===== config.mk =====
export PLATFORM = asap7
export DESIGN_NAME = alu_sequencer
export DESIGN_NICKNAME = d
export VERILOG_FILES = /design/src/rtl/alu_seq_pkg.sv /design/src/rtl/alu_seq_fifo.sv /design/src/rtl/alu_sequencer.sv
export SDC_FILE = /design/constraint.sdc
export NUM_CORES = 1
export LEC_CHECK = 0
export BUFFER_PORTS_ARGS = -buffer_cell BUFx3_ASAP7_75t_R
export CAP_MARGIN = 20
export CORE_MARGIN = 1.5
export CORE_UTILIZATION = 49
export CORNER = BC
export DETAILED_ROUTE_END_ITERATION = 6
export GPL_ROUTABILITY_DRIVEN = 0
export HOLD_SLACK_MARGIN = 15.0
export PLACE_DENSITY_LB_ADDON = 0.3
export SLEW_MARGIN = 10
export SYNTH_ARGS = -nofsm -noshare
export SYNTH_HDL_FRONTEND = slang
export SYNTH_SLANG_ARGS = --single-unit

===== constraint.sdc =====
# times in ps, capacitances in fF
create_clock -name clk -period 390 [get_ports clk]
set_clock_uncertainty 20 [all_clocks]
set_input_delay 19.5 -clock clk [delete_from_list [all_inputs] [get_ports clk]]
set_output_delay 19.5 -clock clk [all_outputs]
set_load 0.5 [all_outputs]

===== src/rtl/alu_seq_pkg.sv =====
// alu_seq_pkg: shared widths, ALU opcode constants, sequencer FSM encoding
// and the layout of one queued command.
package alu_seq_pkg;

    localparam int DATA_W = 16;
    localparam int TAG_W  = 4;
    localparam int OP_W   = 4;
    localparam int CNT_W  = 16;

    // Opcodes understood by the external ALU. Codes 1100-1111 are undefined;
    // the sequencer forwards them untouched and the ALU answers 0 / zero=1.
    localparam logic [OP_W-1:0] OP_ADD = 4'b0000;
    localparam logic [OP_W-1:0] OP_SUB = 4'b0001;
    localparam logic [OP_W-1:0] OP_AND = 4'b0010;
    localparam logic [OP_W-1:0] OP_OR  = 4'b0011;
    localparam logic [OP_W-1:0] OP_XOR = 4'b0100;
    localparam logic [OP_W-1:0] OP_NOT = 4'b0101;
    localparam logic [OP_W-1:0] OP_SHL = 4'b0110;
    localparam logic [OP_W-1:0] OP_SHR = 4'b0111;
    localparam logic [OP_W-1:0] OP_SRA = 4'b1000;
    localparam logic [OP_W-1:0] OP_ROL = 4'b1001;
    localparam logic [OP_W-1:0] OP_ROR = 4'b1010;
    localparam logic [OP_W-1:0] OP_MUL = 4'b1011;

    // Sequencer states: wait for work, drive the ALU, let it settle, present.
    typedef enum logic [1:0] {
        ST_IDLE  = 2'd0,
        ST_ISSUE = 2'd1,
        ST_WAIT  = 2'd2,
        ST_RESP  = 2'd3
    } seqState_t;

    // One command as it sits in the FIFO.
    typedef struct packed {
        logic              chain;
        logic [TAG_W-1:0]  tag;
        logic [OP_W-1:0]   op;
        logic [DATA_W-1:0] a;
        logic [DATA_W-1:0] b;
    } cmdEntry_t;

    localparam int CMD_W = $bits(cmdEntry_t);

endpackage


===== src/rtl/alu_seq_fifo.sv =====
// alu_seq_fifo: small synchronous FIFO holding pending ALU commands.
// Pointers carry one extra wrap bit so full and empty are told apart without
// a separate occupancy counter. Push is ignored when full, pop when empty.
module alu_seq_fifo #(
    parameter int DEPTH = 4,
    parameter int WIDTH = 8
) (
    input  logic             clk,
    input  logic             rst_n,
    input  logic             i_push,
    input  logic [WIDTH-1:0] i_wdata,
    input  logic             i_pop,
    output logic [WIDTH-1:0] o_rdata,
    output logic             o_full,
    output logic             o_empty
);

    localparam int AW = $clog2(DEPTH);

    logic [WIDTH-1:0] r_mem [DEPTH];
    logic [AW:0]      r_wrPtr;
    logic [AW:0]      r_rdPtr;
    logic             w_doPush;
    logic             w_doPop;

    assign o_empty  = (r_wrPtr == r_rdPtr);
    assign o_full   = (r_wrPtr[AW] != r_rdPtr[AW]) &&
                      (r_wrPtr[AW-1:0] == r_rdPtr[AW-1:0]);
    assign w_doPush = i_push && !o_full;
    assign w_doPop  = i_pop && !o_empty;
    assign o_rdata  = r_mem[r_rdPtr[AW-1:0]];

    // Write the incoming entry at the tail and advance the pointers; a
    // simultaneous push and pop leaves occupancy unchanged.
    always_ff @(posedge clk or negedge rst_n) begin
        if (!rst_n) begin
            r_wrPtr <= '0;
            r_rdPtr <= '0;
            for (int i = 0; i < DEPTH; i++) begin
                r_mem[i] <= '0;
            end
        end else begin
            if (w_doPush) begin
                r_mem[r_wrPtr[AW-1:0]] <= i_wdata;
                r_wrPtr <= r_wrPtr + {{AW{1'b0}}, 1'b1};
            end
            if (w_doPop) begin
                r_rdPtr <= r_rdPtr + {{AW{1'b0}}, 1'b1};
            end
        end
    end

endmodule


===== src/rtl/alu_sequencer.sv =====
// alu_sequencer: queues ALU commands, issues them one at a time to an external
// registered ALU and returns the results in command order.
// Optional feature macro: ALU_SEQ_CHAIN_EN -- keeps the last captured result
// so a command flagged with cmd_chain uses it as operand A.
module alu_sequencer
    import alu_seq_pkg::*;
#(
    parameter int CMD_DEPTH = 4
) (
    input  logic              clk,
    input  logic              rst_n,

    input  logic              cmd_valid,
    output logic              cmd_ready,
    input  logic [OP_W-1:0]   cmd_op,
    input  logic [DATA_W-1:0] cmd_a,
    input  logic [DATA_W-1:0] cmd_b,
    input  logic [TAG_W-1:0]  cmd_tag,
    input  logic              cmd_chain,

    output logic              rsp_valid,
    input  logic              rsp_ready,
    output logic [DATA_W-1:0] rsp_result,
    output logic              rsp_zero,
    output logic              rsp_carry,
    output logic              rsp_ovf,
    output logic [TAG_W-1:0]  rsp_tag,

    output logic [OP_W-1:0]   alu_op,
    output logic [DATA_W-1:0] alu_a,
    output logic [DATA_W-1:0] alu_b,
    output logic              alu_enable,
    input  logic [DATA_W-1:0] alu_result,
    input  logic              alu_zero,
    input  logic              alu_carry,
    input  logic              alu_ovf,

    output logic              busy,
    output logic [CNT_W-1:0]  ops_done
);

    cmdEntry_t         w_pushEntry;
    cmdEntry_t         w_head;
    logic              w_full;
    logic              w_empty;
    logic              w_pop;
    logic [DATA_W-1:0] w_operandA;

    seqState_t         r_state;
    logic              r_aluEnable;
    logic [OP_W-1:0]   r_aluOp;
    logic [DATA_W-1:0] r_aluA;
    logic [DATA_W-1:0] r_aluB;
    logic [TAG_W-1:0]  r_issueTag;
    logic              r_rspValid;
    logic [DATA_W-1:0] r_rspResult;
    logic              r_rspZero;
    logic              r_rspCarry;
    logic              r_rspOvf;
    logic [TAG_W-1:0]  r_rspTag;
    logic [CNT_W-1:0]  r_opsDone;

    assign w_pushEntry = '{chain: cmd_chain, tag: cmd_tag, op: cmd_op,
                           a: cmd_a, b: cmd_b};

    alu_seq_fifo #(
        .DEPTH (CMD_DEPTH),
        .WIDTH (CMD_W)
    ) u_fifo (
        .clk     (clk),
        .rst_n   (rst_n),
        .i_push  (cmd_valid),
        .i_wdata (w_pushEntry),
        .i_pop   (w_pop),
        .o_rdata (w_head),
        .o_full  (w_full),
        .o_empty (w_empty)
    );

    // The head leaves the FIFO when an idle FSM picks it up, or on the
    // response handshake so back-to-back commands issue without a gap.
    assign w_pop = !w_empty &&
                   ((r_state == ST_IDLE) ||
                    ((r_state == ST_RESP) && rsp_ready));

`ifdef ALU_SEQ_CHAIN_EN
    logic [DATA_W-1:0] r_lastResult;

    // Remember the most recent captured result for chained commands; the next
    // pop always happens after this capture, so it is already up to date.
    always_ff @(posedge clk or negedge rst_n) begin
        if (!rst_n) begin
            r_lastResult <= '0;
        end else if (r_state == ST_WAIT) begin
            r_lastResult <= alu_result;
        end
    end

    assign w_operandA = w_head.chain ? r_lastResult : w_head.a;
`else
    logic w_unusedChain;

    assign w_unusedChain = w_head.chain;
    assign w_operandA    = w_head.a;
`endif

    // Sequencer FSM: latches operands on pop, pulses alu_enable for the one
    // ISSUE cycle, captures the ALU outputs at the end of WAIT and holds the
    // response until the consumer takes it.
    always_ff @(posedge clk or negedge rst_n) begin
        if (!rst_n) begin
            r_state     <= ST_IDLE;
            r_aluEnable <= 1'b0;
            r_aluOp     <= '0;
            r_aluA      <= '0;
            r_aluB      <= '0;
            r_issueTag  <= '0;
            r_rspValid  <= 1'b0;
            r_rspResult <= '0;
            r_rspZero   <= 1'b0;
            r_rspCarry  <= 1'b0;
            r_rspOvf    <= 1'b0;
            r_rspTag    <= '0;
            r_opsDone   <= '0;
        end else begin
            r_aluEnable <= 1'b0;
            if (w_pop) begin
                r_aluEnable <= 1'b1;
                r_aluOp     <= w_head.op;
                r_aluA      <= w_operandA;
                r_aluB      <= w_head.b;
                r_issueTag  <= w_head.tag;
            end
            case (r_state)
                ST_IDLE: begin
                    if (!w_empty) begin
                        r_state <= ST_ISSUE;
                    end
                end
                ST_ISSUE: begin
                    r_state <= ST_WAIT;
                end
                ST_WAIT: begin
                    r_rspResult <= alu_result;
                    r_rspZero   <= alu_zero;
                    r_rspCarry  <= alu_carry;
                    r_rspOvf    <= alu_ovf;
                    r_rspTag    <= r_issueTag;
                    r_rspValid  <= 1'b1;
                    r_state     <= ST_RESP;
                end
                ST_RESP: begin
                    if (rsp_ready) begin
                        r_rspValid <= 1'b0;
                        r_opsDone  <= r_opsDone + {{(CNT_W-1){1'b0}}, 1'b1};
                        r_state    <= w_empty ? ST_IDLE : ST_ISSUE;
                    end
                end
                default: begin
                    r_state <= ST_IDLE;
                end
            endcase
        end
    end

    assign cmd_ready  = !w_full;
    assign rsp_valid  = r_rspValid;
    assign rsp_result = r_rspResult;
    assign rsp_zero   = r_rspZero;
    assign rsp_carry  = r_rspCarry;
    assign rsp_ovf    = r_rspOvf;
    assign rsp_tag    = r_rspTag;
    assign alu_op     = r_aluOp;
    assign alu_a      = r_aluA;
    assign alu_b      = r_aluB;
    assign alu_enable = r_aluEnable;
    assign busy       = (r_state != ST_IDLE) || !w_empty;
    assign ops_done   = r_opsDone;

endmodule

* Word-level counts from Yosys, hierarchy flattened
Cells that the tools add are included.
** Cells by class
- Add/sub/neg operators :: 3
- Magnitude comparators :: 3
- Equality and inequality tests :: 8
- Muxes and demuxes :: 13
- Bitwise logic cells :: 2
- Reductions and logical operators :: 16
** Operator list (count)
- bitwise mux 164 bit :: 1
- binary-select mux 41 bit (select 2 bit) :: 1
- demux 41 bit (select 2 bit) :: 1
- 2-to-1 mux 40 bit :: 2
- 2-to-1 mux 41 bit :: 1
- adder 16 x 1 -> 16 bit (second input constant) :: 1
- case mux 2 bit (4 select lines) :: 1
- adder 3 x 1 -> 3 bit (second input constant) :: 2
- >= comparator 3 bit (second input constant) :: 2
- logical AND 1 bit :: 6
- inverter 2 -> 3 bit :: 2
- AND reduction 2 bit :: 3
- equality test 2 bit (second input constant) :: 2
- 2-to-1 mux 2 bit :: 2
- != test 2 bit (second input constant) :: 2
- nonzero test 2 bit :: 2
- equality test 3 bit :: 1
- < comparator 3 x 1 -> 1 bit (second input constant) :: 1
- 2-to-1 mux 1 bit :: 3
- equality test 2 x 1 -> 1 bit (second input constant) :: 1
- equality test 2 bit :: 1
- logical NOT 1 bit :: 2
- logical NOT 2 bit :: 1
- logical OR 1 bit :: 2
- 2 further kinds :: 2
** Storage, ports and cells
- Register bits :: 253
- Input bits :: 64
- Logic and storage cells :: 64

* Logic depth before layout (Yosys ltp)
Gate-level depths: netlist of run 1.
- Depth after elaboration :: 6
- Depth in mapped cells :: 8
- Gate-level depth less buffers :: 5

* Modules after synthesis
Synthesis of run 1 repeated with hierarchy kept, for this count alone.
** Second synthesis, totals
- Cell total of the unflattened synthesis :: 1302
- Area total of the unflattened synthesis :: 185.560 sq um
** Modules (own cells, without submodules)
- alu_seq_fifo :: times used 1, cells an instance 941, area each 131.497 sq um
- alu_sequencer :: times used 1, cells an instance 361, area each 54.063 sq um

* Least setup slack after synthesis of run 1
Ideal clock, no wire load.
- Path type :: reg2reg
- From :: reg r_opsDone[1] (netlist: ops_done[1])
- To :: reg r_opsDone[15] (netlist: ops_done[15])
- Setup time :: 15.2 ps
- Arrival :: 201.5 ps
- Setup slack :: 153.4 ps
- Cell stages (with the launch flop) :: 6
- Buffers on the path :: 0
- Period minus slack after synthesis :: 236.6 ps
- Path through :: DFFASRHQNx1 -> OR2x2 -> OR5x1 -> OR5x1 -> OR5x1 -> XNOR2x1
** On the way
- Cells in the longest elaborated chain, start to end :: 1
** RTL lines
- from (decl) :: RTL line alu_sequencer.sv:61 : logic [CNT_W-1:0] r_opsDone;
- from (signal assigned) :: RTL line alu_sequencer.sv:155 : r_opsDone <= r_opsDone + {{(CNT_W-1){1'b0}}, 1'b1};
- adder 16 x 1 -> 16 bit :: RTL line alu_sequencer.sv:155
Every way passes these cells.
A chain may end at the register's enable or synchronous reset.

* Worst setup path after layout of run 1
- From :: reg u_fifo.r_rdPtr[0]
- To :: reg u_fifo.r_mem[147] (netlist bit)
** On the way
- Cells in the longest elaborated chain, start to end :: 4
** RTL lines
- from (decl) :: RTL line alu_seq_fifo.sv:22 : logic [AW:0] r_rdPtr;
- from (signal assigned) :: RTL line alu_seq_fifo.sv:48 : r_rdPtr <= r_rdPtr + {{AW{1'b0}}, 1'b1};
- equality test 2 bit :: RTL line alu_seq_fifo.sv:28 : (r_wrPtr[AW-1:0] == r_rdPtr[AW-1:0]);
- logical AND 1 bit :: RTL line alu_seq_fifo.sv:27 : assign o_full = (r_wrPtr[AW] != r_rdPtr[AW]) &&
- logical NOT 1 bit :: RTL line alu_seq_fifo.sv:29 : assign w_doPush = i_push && !o_full;
- logical AND 1 bit :: RTL line alu_seq_fifo.sv:29
- to (signal, indexed assignment) :: RTL line alu_seq_fifo.sv:44 : r_mem[r_wrPtr[AW-1:0]] <= i_wdata;
- to (decl) :: RTL line alu_seq_fifo.sv:20 : logic [WIDTH-1:0] r_mem [DEPTH];
Every way passes these cells.

==> results of run 1 <==
-- flip-flops by register name, indices dropped and copies added (netlist names) --
name / cells
rsp_valid: 1
alu_op: 4
rsp_ovf: 1
ops_done: 16
rsp_result: 16
u_fifo.r_mem: 160
alu_a: 16
u_fifo.r_wrPtr: 3
rsp_carry: 1
r_issueTag: 4
u_fifo.r_rdPtr: 3
alu_enable: 1
r_state: 2
alu_b: 16
rsp_tag: 4
rsp_zero: 1
-- worst paths after layout --
kind                              startpoint           endpoint  slack, ps  cells past startpoint
max                        u_fifo.r_rdPtr[0]  u_fifo.r_mem[147]         14                      8
min                             ops_done[15]       ops_done[15]         23                      2
max reg2reg                u_fifo.r_rdPtr[0]  u_fifo.r_mem[147]         14                      8
min reg2reg                     ops_done[15]       ops_done[15]         23                      2
max in group asynchronous              rst_n  u_fifo.r_mem[135]        220                      9
min in group asynchronous              rst_n  u_fifo.r_mem[159]         26                      8
-- worst max-delay path, stage by stage (launching register included) --
cell and delay [ps]:
DFFASRHQNx1_ASAP7_75t_R 45, BUFx3_ASAP7_75t_R 44, XOR2x2_ASAP7_75t_R 39, OA31x2_ASAP7_75t_R 23, AND3x2_ASAP7_75t_R 22, BUFx6f_ASAP7_75t_R 18, NOR2x1_ASAP7_75t_R 25, AO21x1_ASAP7_75t_R 23
BUFx2_ASAP7_75t_R 16
-- report_power, final --
part / total, mW / internal, mW / switching (mW)
sequential: 2.03 / 1.68 / 0.353
clock: 0.846 / 0.506 / 0.340
combinational: 2.91 / 1.66 / 1.25
total: 5.79 / 3.85 / 1.94
-- cells by family after synthesis --
logic type | count (synthesis) | synth area share, %
AO/OA/AOI/OAI | 313 | 18.2
XOR/XNOR | 23 | 2.15
buffers and inverters | 248 | 7.79
flip-flops | 249 | 54.7
other | 1 | 0.0253
AND/OR/NAND/NOR | 338 | 17.2
-- metal layers --
metal	track usage, %	vias to the layer above
M7	0	-
M6	0	0
M5	1.55	2
M4	2.29	110
M3	19.7	878
M2	22.3	7635
M1	-	5263
-- through the flow --
| step | std cells | power [mW] | setup WS (ps) | util [%] |
|---|---|---|---|---|
| 2_1_floorplan | 1420 | 4.08 | 153 | - |
| 3_3_place_gp | 1640 | 4.49 | 94.8 | 56.2 |
| 3_5_place_dp | 1640 | 4.52 | 93.5 | 56.2 |
| 4_1_cts | 2033 | 5.65 | 76.2 | 65.6 |
| 5_1_grt | 2214 | 5.99 | 5.86 | 69.5 |
| 6_report | 2214 | 5.79 | 14.0 | 69.5 |
-- placed cells by master, fill, tap and decap left out, drive strengths merged --
cell,netlist,layout
AND2,5,5
AND3,7,7
AO21,140,140
AO31,1,1
BUF,78,734
DFFASRHQN,249,249
INV,170,170
NAND2,125,125
NOR2,143,143
OA21,87,87
OA211,80,80
OA31,1,1
OAI21,4,4
OR2,7,7
OR3,47,47
OR4,1,1
OR5,3,3
TIEHI,1,249
XNOR2,19,19
XOR2,4,4
-- final cells by class --
class                           instances  area [um^2]  area share [%]
Tap cell                              138         4.02            1.66
Tie cell                              249         10.9            4.49
Timing Repair Buffer                  683         53.0            21.9
Multi-Input combinational cell        674         64.8            26.7
Sequential cell                       249         94.4            38.9
Inverter                              170         7.44            3.07
Clock buffer                           51         7.86            3.24
==> metrics.md, run 1 <==
| Metric | Value |
|---|---|
| Result of the run | finished clean |
| GRT Overall Usage | 9.39% |
| Pin count of the biggest net entering global routing | 143 |
| WS Path Type | reg2reg |
| CTS Root Buffer Type | BUFx4_ASAP7_75t_R |
| Cell type with the largest total area after synthesis | DFFASRHQNx1_ASAP7_75t_R |
| Wire length on M4 | 428 um |
| Final count of pins violating max slew | 0 |
| WL M2 | around 1500 um |
| Min-Delay Path Class | reg2reg |
| Total Nets Final | approximately 2,100 |
| TritonCTS Buffers | 29 |
| Global route total overflow | 0 |
| Number of clock sinks | 249 |
| Remaining antenna violation count | 0 |
| Reg clk slew, reported paths | 12 ps |
| Total non-filler cell area in the finished layout | 242 um^2 |
| Wire length per cell | 1.86 um |
| Maximum fanout count along the critical path | 80 |
| Initial core utilization | 49.5% |
| Leakage | 119 nW |
| Unrepaired setup endpoints after global routing | false |
| Average instance area after synthesis | between 0.1 and 0.15 um^2 |
| Ranking of synthesized cells by area | DFFASRHQNx1_ASAP7_75t_R, NOR2x1_ASAP7_75t_R, AO21x1_ASAP7_75t_R |
| Quantity of hold-fixing buffers added after cts | ~340 |
| Post-Synthesis Cells | 1,172 |
| Maximum clock rate | between 2000 and 3000 MHz |
| Area of the die | 474 um^2 |
| 1st-iter DRT viols | 305 |
| Sum of net half-perimeters after detailed placement | roughly 2100 um |
| Number of global-route vias before repair | roughly 12,000 |
| Critical path data required time | 438 ps |
| Total I/O pin count | 143 |
| Drt drc | 0 |
| Synthesis-to-finish area growth | 40.4% |
| Wire length on M3 | 2120 um |
| Measured slew at the worst slew-check pin | 293 ps |
| Number of hold violations in the final report | 0 |
| Number of vias after detailed routing | 13,888 |
| PD cells | 23,900 nW/um^2 |
| Top-area cell type share of the netlist area | 54.7% |
| Setup bufs post-CTS | 0 |
| Most instantiated flip-flop cell in the synthesis netlist | DFFASRHQNx1_ASAP7_75t_R |
| Relative max-transition margin | 8.29% |
| Number of warnings printed during yosys synthesis | 1 |
| Share of flip-flops with an asynchronous set or reset after synthesis | 100% |
| Final worst path period need | 376 ps |
| Die boundary width | 21.8 um |
| Total negative slack | 0 ps |
| Sort of element at the end of the critical path | flop |
| Antenna Cells | 0 |
| Fillers | between 1,500 and 2,000 |
| Die Y | 21.8 um |
| Setup crit start kind | flop |
| Final number of setup-violating endpoints | 0 |
| CTS max path bufs | 3 |
| Portion of the post-synthesis area used by sequential elements | roughly 55% |
| First-pass GRT wire length | roughly 6000 um |
| Latest clock arrival within the worst-skew pair | 75 ps |
| Drt via density | 6.27 |
| Ratio of cells with drive above 1 in the final layout | 45.3% |
| Standard cell core area | approximately 350 um^2 |
| Library cells used by synthesis | 22 |
| Final-layout worst hold slack | 22.6 ps |
| Number of H-tree levels | 1 |
| Rows | 69 |
| IO buf count | 141 |
| Post-detailed-routing wire length | 4120 um |
| Maximum VDD drop | roughly 0.0088 V |
| Synthesized cell area | ~170 um^2 |
| Arr. time, crit path | approximately 420 ps |
| Most used standard cell by instance count after synthesis | DFFASRHQNx1_ASAP7_75t_R |
| Leading post-synthesis cells by instance count | DFFASRHQNx1_ASAP7_75t_R, INVx1_ASAP7_75t_R, NOR2x1_ASAP7_75t_R |
| Number of storage elements in the synthesis netlist | 249 |
| Detailed-router iteration count before antenna repair | 4 |
| DP Area | 196 um^2 |
| Fraction of the cycle the final worst path needs | 96.4% |
| TritonCTS clock tree | done |
| Number of max-cap violations | 0 |
Power figures use the tool's default switching activity.
==> run 2, diff against run 1 <==
- CORE_UTILIZATION: 49 -> 50
- SYNTH_HIERARCHICAL: not set -> 1
- SYNTH_MINIMUM_KEEP_SIZE: not set -> 0
==> metrics.md, run 2 <==
| Metric | Value |
|---|---|
| Result of the run | finished clean |
| Remaining antenna violation count | 0 (unchanged) |
| DP Area | 203 um^2 (+3.7%) |
| Reg clk slew, reported paths | 13 ps (about the same) |
| Die boundary width | 22.1 um (+1.6%) |
| Drt drc | 0 (unchanged) |
| Latest clock arrival within the worst-skew pair | 75 ps (about the same) |
| PD cells | 24,600 nW/um^2 (+2.9%) |
| IO buf count | 141 (unchanged) |
| Dpl ws | 84.7 ps (-8.84 ps) |
| Synthesized cell area | 183 um^2 (+5.8%) |
| Maximum clock rate | 2610 MHz (-1.9%) |
| Wire length on M3 | 2410 um (+13%) |
| Commonest cells after routing, fill and taps aside | BUFx2_ASAP7_75t_R, DFFASRHQNx1_ASAP7_75t_R, TIEHIx1_ASAP7_75t_R, INVx1_ASAP7_75t_R, BUFx3_ASAP7_75t_R |
| Standard cell core area | 360 um^2 (+3.2%) |
| Min-Delay Path Class | in2async |
| Detailed-router iteration count before antenna repair | 4 (unchanged) |
| Total Nets Final | 2,126 (+0.28%) |
| Pin count of the biggest net entering global routing | 126 (-12%) |
| Total I/O pin count | 143 (unchanged) |
| Average instance area after synthesis | 0.143 um^2 (-3.2%) |
| Synthesis-to-finish area growth | 32.9% |
| Die Y | 22.1 um (+1.6%) |
| Relative max-transition margin | 2.77% (-5.5 points) |
| Drt via density | 6.71 (+6.9%) |
| Unrepaired setup endpoints after global routing | false |
| WL M2 | 1530 um (+4.4%) |
| First-pass GRT wire length | 6770 um (+13%) |
| Global route total overflow | 0 (unchanged) |
| Commonest non-fill, non-tap cell in the layout | BUFx2_ASAP7_75t_R |
| Final count of pins violating max slew | 0 (unchanged) |
| CTS Root Buffer Type | BUFx4_ASAP7_75t_R |
| Number of warnings printed during yosys synthesis | 33 (+32) |
| CTS max path bufs | 3 (unchanged) |
| Leakage | 119 nW (-0.73%) |
| Rows | 70 (+1.4%) |
| Maximum fanout count along the critical path | 125 (+56%) |
| Worst R2R Path Depth | 6 (-2) |
| GRT Overall Usage | 10.5% (+1.1 points) |
| Largest register FFs | 160 (unchanged) |
| Setup crit start kind | flop |
| Maximum VDD drop | 0.0113 V (+29%) |
| Total non-filler cell area in the finished layout | 243 um^2 (+0.16%) |
| Initial core utilization | 50.7% (+1.3 points) |
| WS Path Type | reg2reg |
| Post-Synthesis Cells | 1,282 (+9.4%) |
| Critical path data required time | 440 ps (+2 ps) |
| Number of max-cap violations | 0 (unchanged) |
| Largest Register | u_fifo/r_mem |
| Number of vias after detailed routing | 14,909 (+7.4%) |
| Sum of net half-perimeters after detailed placement | 2420 um (+18%) |
| Number of global-route vias before repair | 13,219 (+10%) |
| TritonCTS clock tree | done |
| Antenna Cells | 0 (unchanged) |
| Final number of setup-violating endpoints | 0 (unchanged) |
| Final worst path period need | 383 ps (+7.42 ps) |
| Slack of the critical path | 6.56 ps (-7.42 ps) |
| Area of the die | 489 um^2 (+3.2%) |
| Measured slew at the worst slew-check pin | 311 ps (+17.7 ps) |
| Arr. time, crit path | 433 ps (+9 ps) |
| Fraction of the cycle the final worst path needs | 98.3% (+1.9 points) |
| Number of hold violations in the final report | 0 (unchanged) |
| Sort of element at the end of the critical path | flop |
| Number of H-tree levels | 1 (unchanged) |
| Number of clock sinks | 249 (unchanged) |
| Post-detailed-routing wire length | 4630 um (+13%) |
| Ratio of cells with drive above 1 in the final layout | 43.6% (-1.6 points) |
| 1st-iter DRT viols | 327 (+7.2%) |
| Total negative slack | 0 ps (unchanged) |
| TritonCTS Buffers | 29 (unchanged) |
| Wire length on M4 | 524 um (+22%) |
| Wire length per cell | 2.08 um (+12%) |
==> run 2: area by class of cell <==
class / instances / area [um^2]
timing repair buffer: 597 / 46.3
multi-input combinational: 724 / 69.9
fill: 1799 / 117
clock buffer: 52 / 7.96
tap: 140 / 4.08
tie: 249 / 10.9
sequential: 249 / 94.4
inverter: 212 / 9.29
==> run 2: repair_timing <==
item | CTS | global route
gates resized for setup | 0 | 0
setup buffers | 0 | 0
endpoints found under the hold margin | 470 | 18
hold buffers | 361 | 72
==> run 2: critical path: stages, from the launching register on <==
cell and delay [ps]:
DFFASRHQNx1_ASAP7_75t_R 54, BUFx6f_ASAP7_75t_R 30, BUFx3_ASAP7_75t_R 72, OA211x2_ASAP7_75t_R 40
AO21x1_ASAP7_75t_R 17, OR3x1_ASAP7_75t_R 22, OA21x2_ASAP7_75t_R 14
==> run 2: power by group <==
group          switching (mW)  internal (mW)  total, mW
registers               0.274           1.64       1.91
logic                    1.46           1.74       3.20
clock network           0.345          0.509      0.853
total                    2.08           3.88       5.97
==> run 2: per-layer routing <==
layer	track usage [%]	vias to the layer above	share of wire [%]
M1	-	5454	-
M2	24.9	8141	33
M3	22.4	1157	52
M4	1.98	149	11
M5	1.82	4	3.5
M6	0	4	0.043
M7	0	-	0.15
==> run 2: path summary, 6_finish.rpt <==
path                                   start           endpoint  slack, ps
setup / recovery           u_fifo/r_rdPtr[1]          alu_a[10]          7
hold reg to reg                 ops_done[15]       ops_done[15]         25
max in group asynchronous              rst_n           alu_a[8]        197
hold / removal                         rst_n  u_fifo/r_mem[160]         13
setup reg to reg           u_fifo/r_rdPtr[1]          alu_a[10]          7
min in group clk                  cmd_tag[0]   u_fifo/r_mem[77]         20
==> run 2: metrics by stage <==
step | power, mW | hold WS (ps) | utilization [%] | std cells
after floorplan | 4.38 | -17.4 | - | 1529
after global placement | 4.76 | 13.5 | 56.4 | 1738
after detailed placement | 4.80 | 13.6 | 56.4 | 1738
after CTS | 5.87 | -31.8 | 65.9 | 2151
after global routing | 6.14 | 15.9 | 67.4 | 2223
final | 5.97 | 12.8 | 67.4 | 2223
==> run 3, diff against run 2 <==
- CORE_MARGIN: 1.5 -> 0.5
- SYNTH_HIERARCHICAL: 1 -> not set
- SYNTH_MINIMUM_KEEP_SIZE: 0 -> not set
==> metrics.md, run 3 (synthesis results as in run 1) <==
| Metric | Value |
|---|---|
| Result of the run | finished clean |
| Maximum fanout count along the critical path | 25 (-80%) |
| IO buf count | 141 (unchanged) |
| Final worst path period need | 296 ps (-87.4 ps) |
| Slowest stage cell, crit path | DFFASRHQNx1_ASAP7_75t_R |
| Drt via density | 6.21 (-7.4%) |
| Total I/O pin count | 143 (unchanged) |
| Detailed-router iteration count before antenna repair | 4 (unchanged) |
| Relative max-transition margin | 21.2% (+18 points) |
| Initial core utilization | 50.8% (about the same) |
| First-pass GRT wire length | 5670 um (-16%) |
| Number of max-cap violations | 0 (unchanged) |
| CP cell instances | XOR2x2 -> OA31x2 -> AND3x2 -> BUFx3 -> NOR2x1 -> AO21x1 -> BUFx2 |
| Total negative slack | 0 ps (unchanged) |
| Wire length per cell | 1.76 um (-16%) |
| Total Nets Final | 2,115 (-0.52%) |
| Sort of element at the end of the critical path | flop |
| Number of global-route vias before repair | 11,903 (-10%) |
| Cell Count Post-Placement | 1,641 (-5.6%) |
| Remaining antenna violation count | 0 (unchanged) |
| Measured slew at the worst slew-check pin | 252 ps (-59.0 ps) |
| Maximum clock rate | 3380 MHz (+30%) |
| Number of clock sinks | 249 (unchanged) |
| TritonCTS clock tree | done |
| Arr. time, crit path | 344 ps (-90 ps) |
| Setup crit start kind | flop |
| Count of instances resized after the clock tree is built | 0 (unchanged) |
| 1st-iter DRT viols | 339 (+3.7%) |
| Synthesis-to-finish area growth | 39.5% |
| Number of hold violations in the final report | 0 (unchanged) |
| Final count of pins violating max slew | 0 (unchanged) |
| CP peak stage delay | 62 ps (-11 ps) |
| Drt drc | 0 (unchanged) |
| Maximum VDD drop | 0.00787 V (-31%) |
| Pin count of the biggest net entering global routing | 119 (-5.6%) |
| Setup bufs post-CTS | 0 (unchanged) |
| Commonest cells after routing, fill and taps aside | BUFx2_ASAP7_75t_R, DFFASRHQNx1_ASAP7_75t_R, TIEHIx1_ASAP7_75t_R, INVx1_ASAP7_75t_R, BUFx3_ASAP7_75t_R |
| CTS Root Buffer Type | BUFx4_ASAP7_75t_R |
| Reg clk slew, reported paths | 13 ps (about the same) |
| Sum of net half-perimeters after detailed placement | 1910 um (-21%) |
| Antenna Cells | 0 (unchanged) |
| Post-detailed-routing wire length | 3880 um (-16%) |
| Fraction of the cycle the final worst path needs | 75.9% (-22 points) |
| Quantity of hold-fixing buffers added after cts | 340 (-5.8%) |
| Min-Delay Path Class | in2reg |
| Slack of the critical path | 93.9 ps (+87.4 ps) |
| Largest Register | u_fifo.r_mem |
| Leakage | 118 nW (-0.56%) |
| Final-layout worst hold slack | 21.6 ps (+8.84 ps) |
| Number of non-filler instances in the completed layout | 2,205 (-0.81%) |
| Die boundary width | 19.6 um (-11%) |
| Standard cell core area | 340 um^2 (-5.6%) |
| Global route total overflow | 0 (unchanged) |
| Critical path data required time | 438 ps (-2 ps) |
| Largest register FFs | 160 (unchanged) |
| GRT Overall Usage | 10.9% (+0.44 points) |
| Rows | 68 (-2.9%) |
| Dpl ws | 101 ps (+16.4 ps) |
| Ratio of cells with drive above 1 in the final layout | 45.1% (+1.5 points) |
| PD cells | 23,600 nW/um^2 (-4.1%) |
| R2R Setup Slk | 94 ps (+87 ps) |
| Number of H-tree levels | 1 (unchanged) |
| Latest clock arrival within the worst-skew pair | 75 ps (about the same) |
| Total non-filler cell area in the finished layout | 241 um^2 (-0.82%) |
| TritonCTS Buffers | 28 (-3.4%) |
| Fillers | 1,629 (-9.4%) |
| Area of the die | 383 um^2 (-22%) |
| Number of vias after detailed routing | 13,696 (-8.1%) |
| CTS max path bufs | 3 (unchanged) |
| Commonest non-fill, non-tap cell in the layout | BUFx2_ASAP7_75t_R |
| Final number of setup-violating endpoints | 0 (unchanged) |
| WS Path Type | reg2reg |
| DP Area | 196 um^2 (-3.5%) |
| Die Y | 19.6 um (-11%) |
| Unrepaired setup endpoints after global routing | false |
run 3: path summary, 6_finish.rpt:
| path | startpoint | end | cells after the start |
|---|---|---|---|
| max | u_fifo.r_wrPtr[0] | u_fifo.r_mem[14] | 7 |
| min | alu_result[9] | rsp_result[9] | 9 |
| max reg2reg | u_fifo.r_wrPtr[0] | u_fifo.r_mem[14] | 7 |
| min reg2reg | ops_done[15] | ops_done[15] | 2 |
| max in group asynchronous | rst_n | alu_b[4] | 9 |
| min in group asynchronous | rst_n | u_fifo.r_mem[132] | 8 |
run 3: per-stage QoR:
stage,util [%],total power [mW]
floorplan,-,4.08
global placement,57.7,4.48
detailed placement,57.7,4.51
CTS,67.0,5.54
global route,70.8,5.86
finish,70.8,5.68
run 3: critical path, delay by kind of cell, from the launching register on:
family / cells / cell delay, ps
AO/OA/AOI/OAI: 2 / 38
XOR/XNOR: 1 / 33
buffers and inverters: 2 / 53
flip-flops: 1 / 62
AND/OR/NAND/NOR: 2 / 70
run 3: cell type report:
cell class              count  area (um^2)  area share [%]
flip-flops and latches    249         94.4            39.2
multi-input cells         674         64.8            26.9
repair buffers            679         52.4            21.8
tie cells                 249         10.9            4.52
inverters                 170         7.44            3.09
clock buffers              48         6.91            2.87
well taps                 136         3.97            1.65
run 3: routing by layer:
metal  vias to the layer above  share of wire [%]  track usage [%]  wire length (um)
M7                           -                  0                0                 0
M6                           0                  0                0                 0
M5                           0                2.5             1.73                96
M4                         102                 11             1.82               440
M3                         949                 52             23.3              2030
M2                        7395                 34             26.7              1320
M1                        5250                  -                -                 -
run 3: report_power, final:
part           internal (mW)  total, mW  switching (mW)
clock network          0.436      0.763           0.327
logic                   1.64       2.88            1.23
registers               1.68       2.03           0.355
total                   3.76       5.68            1.92
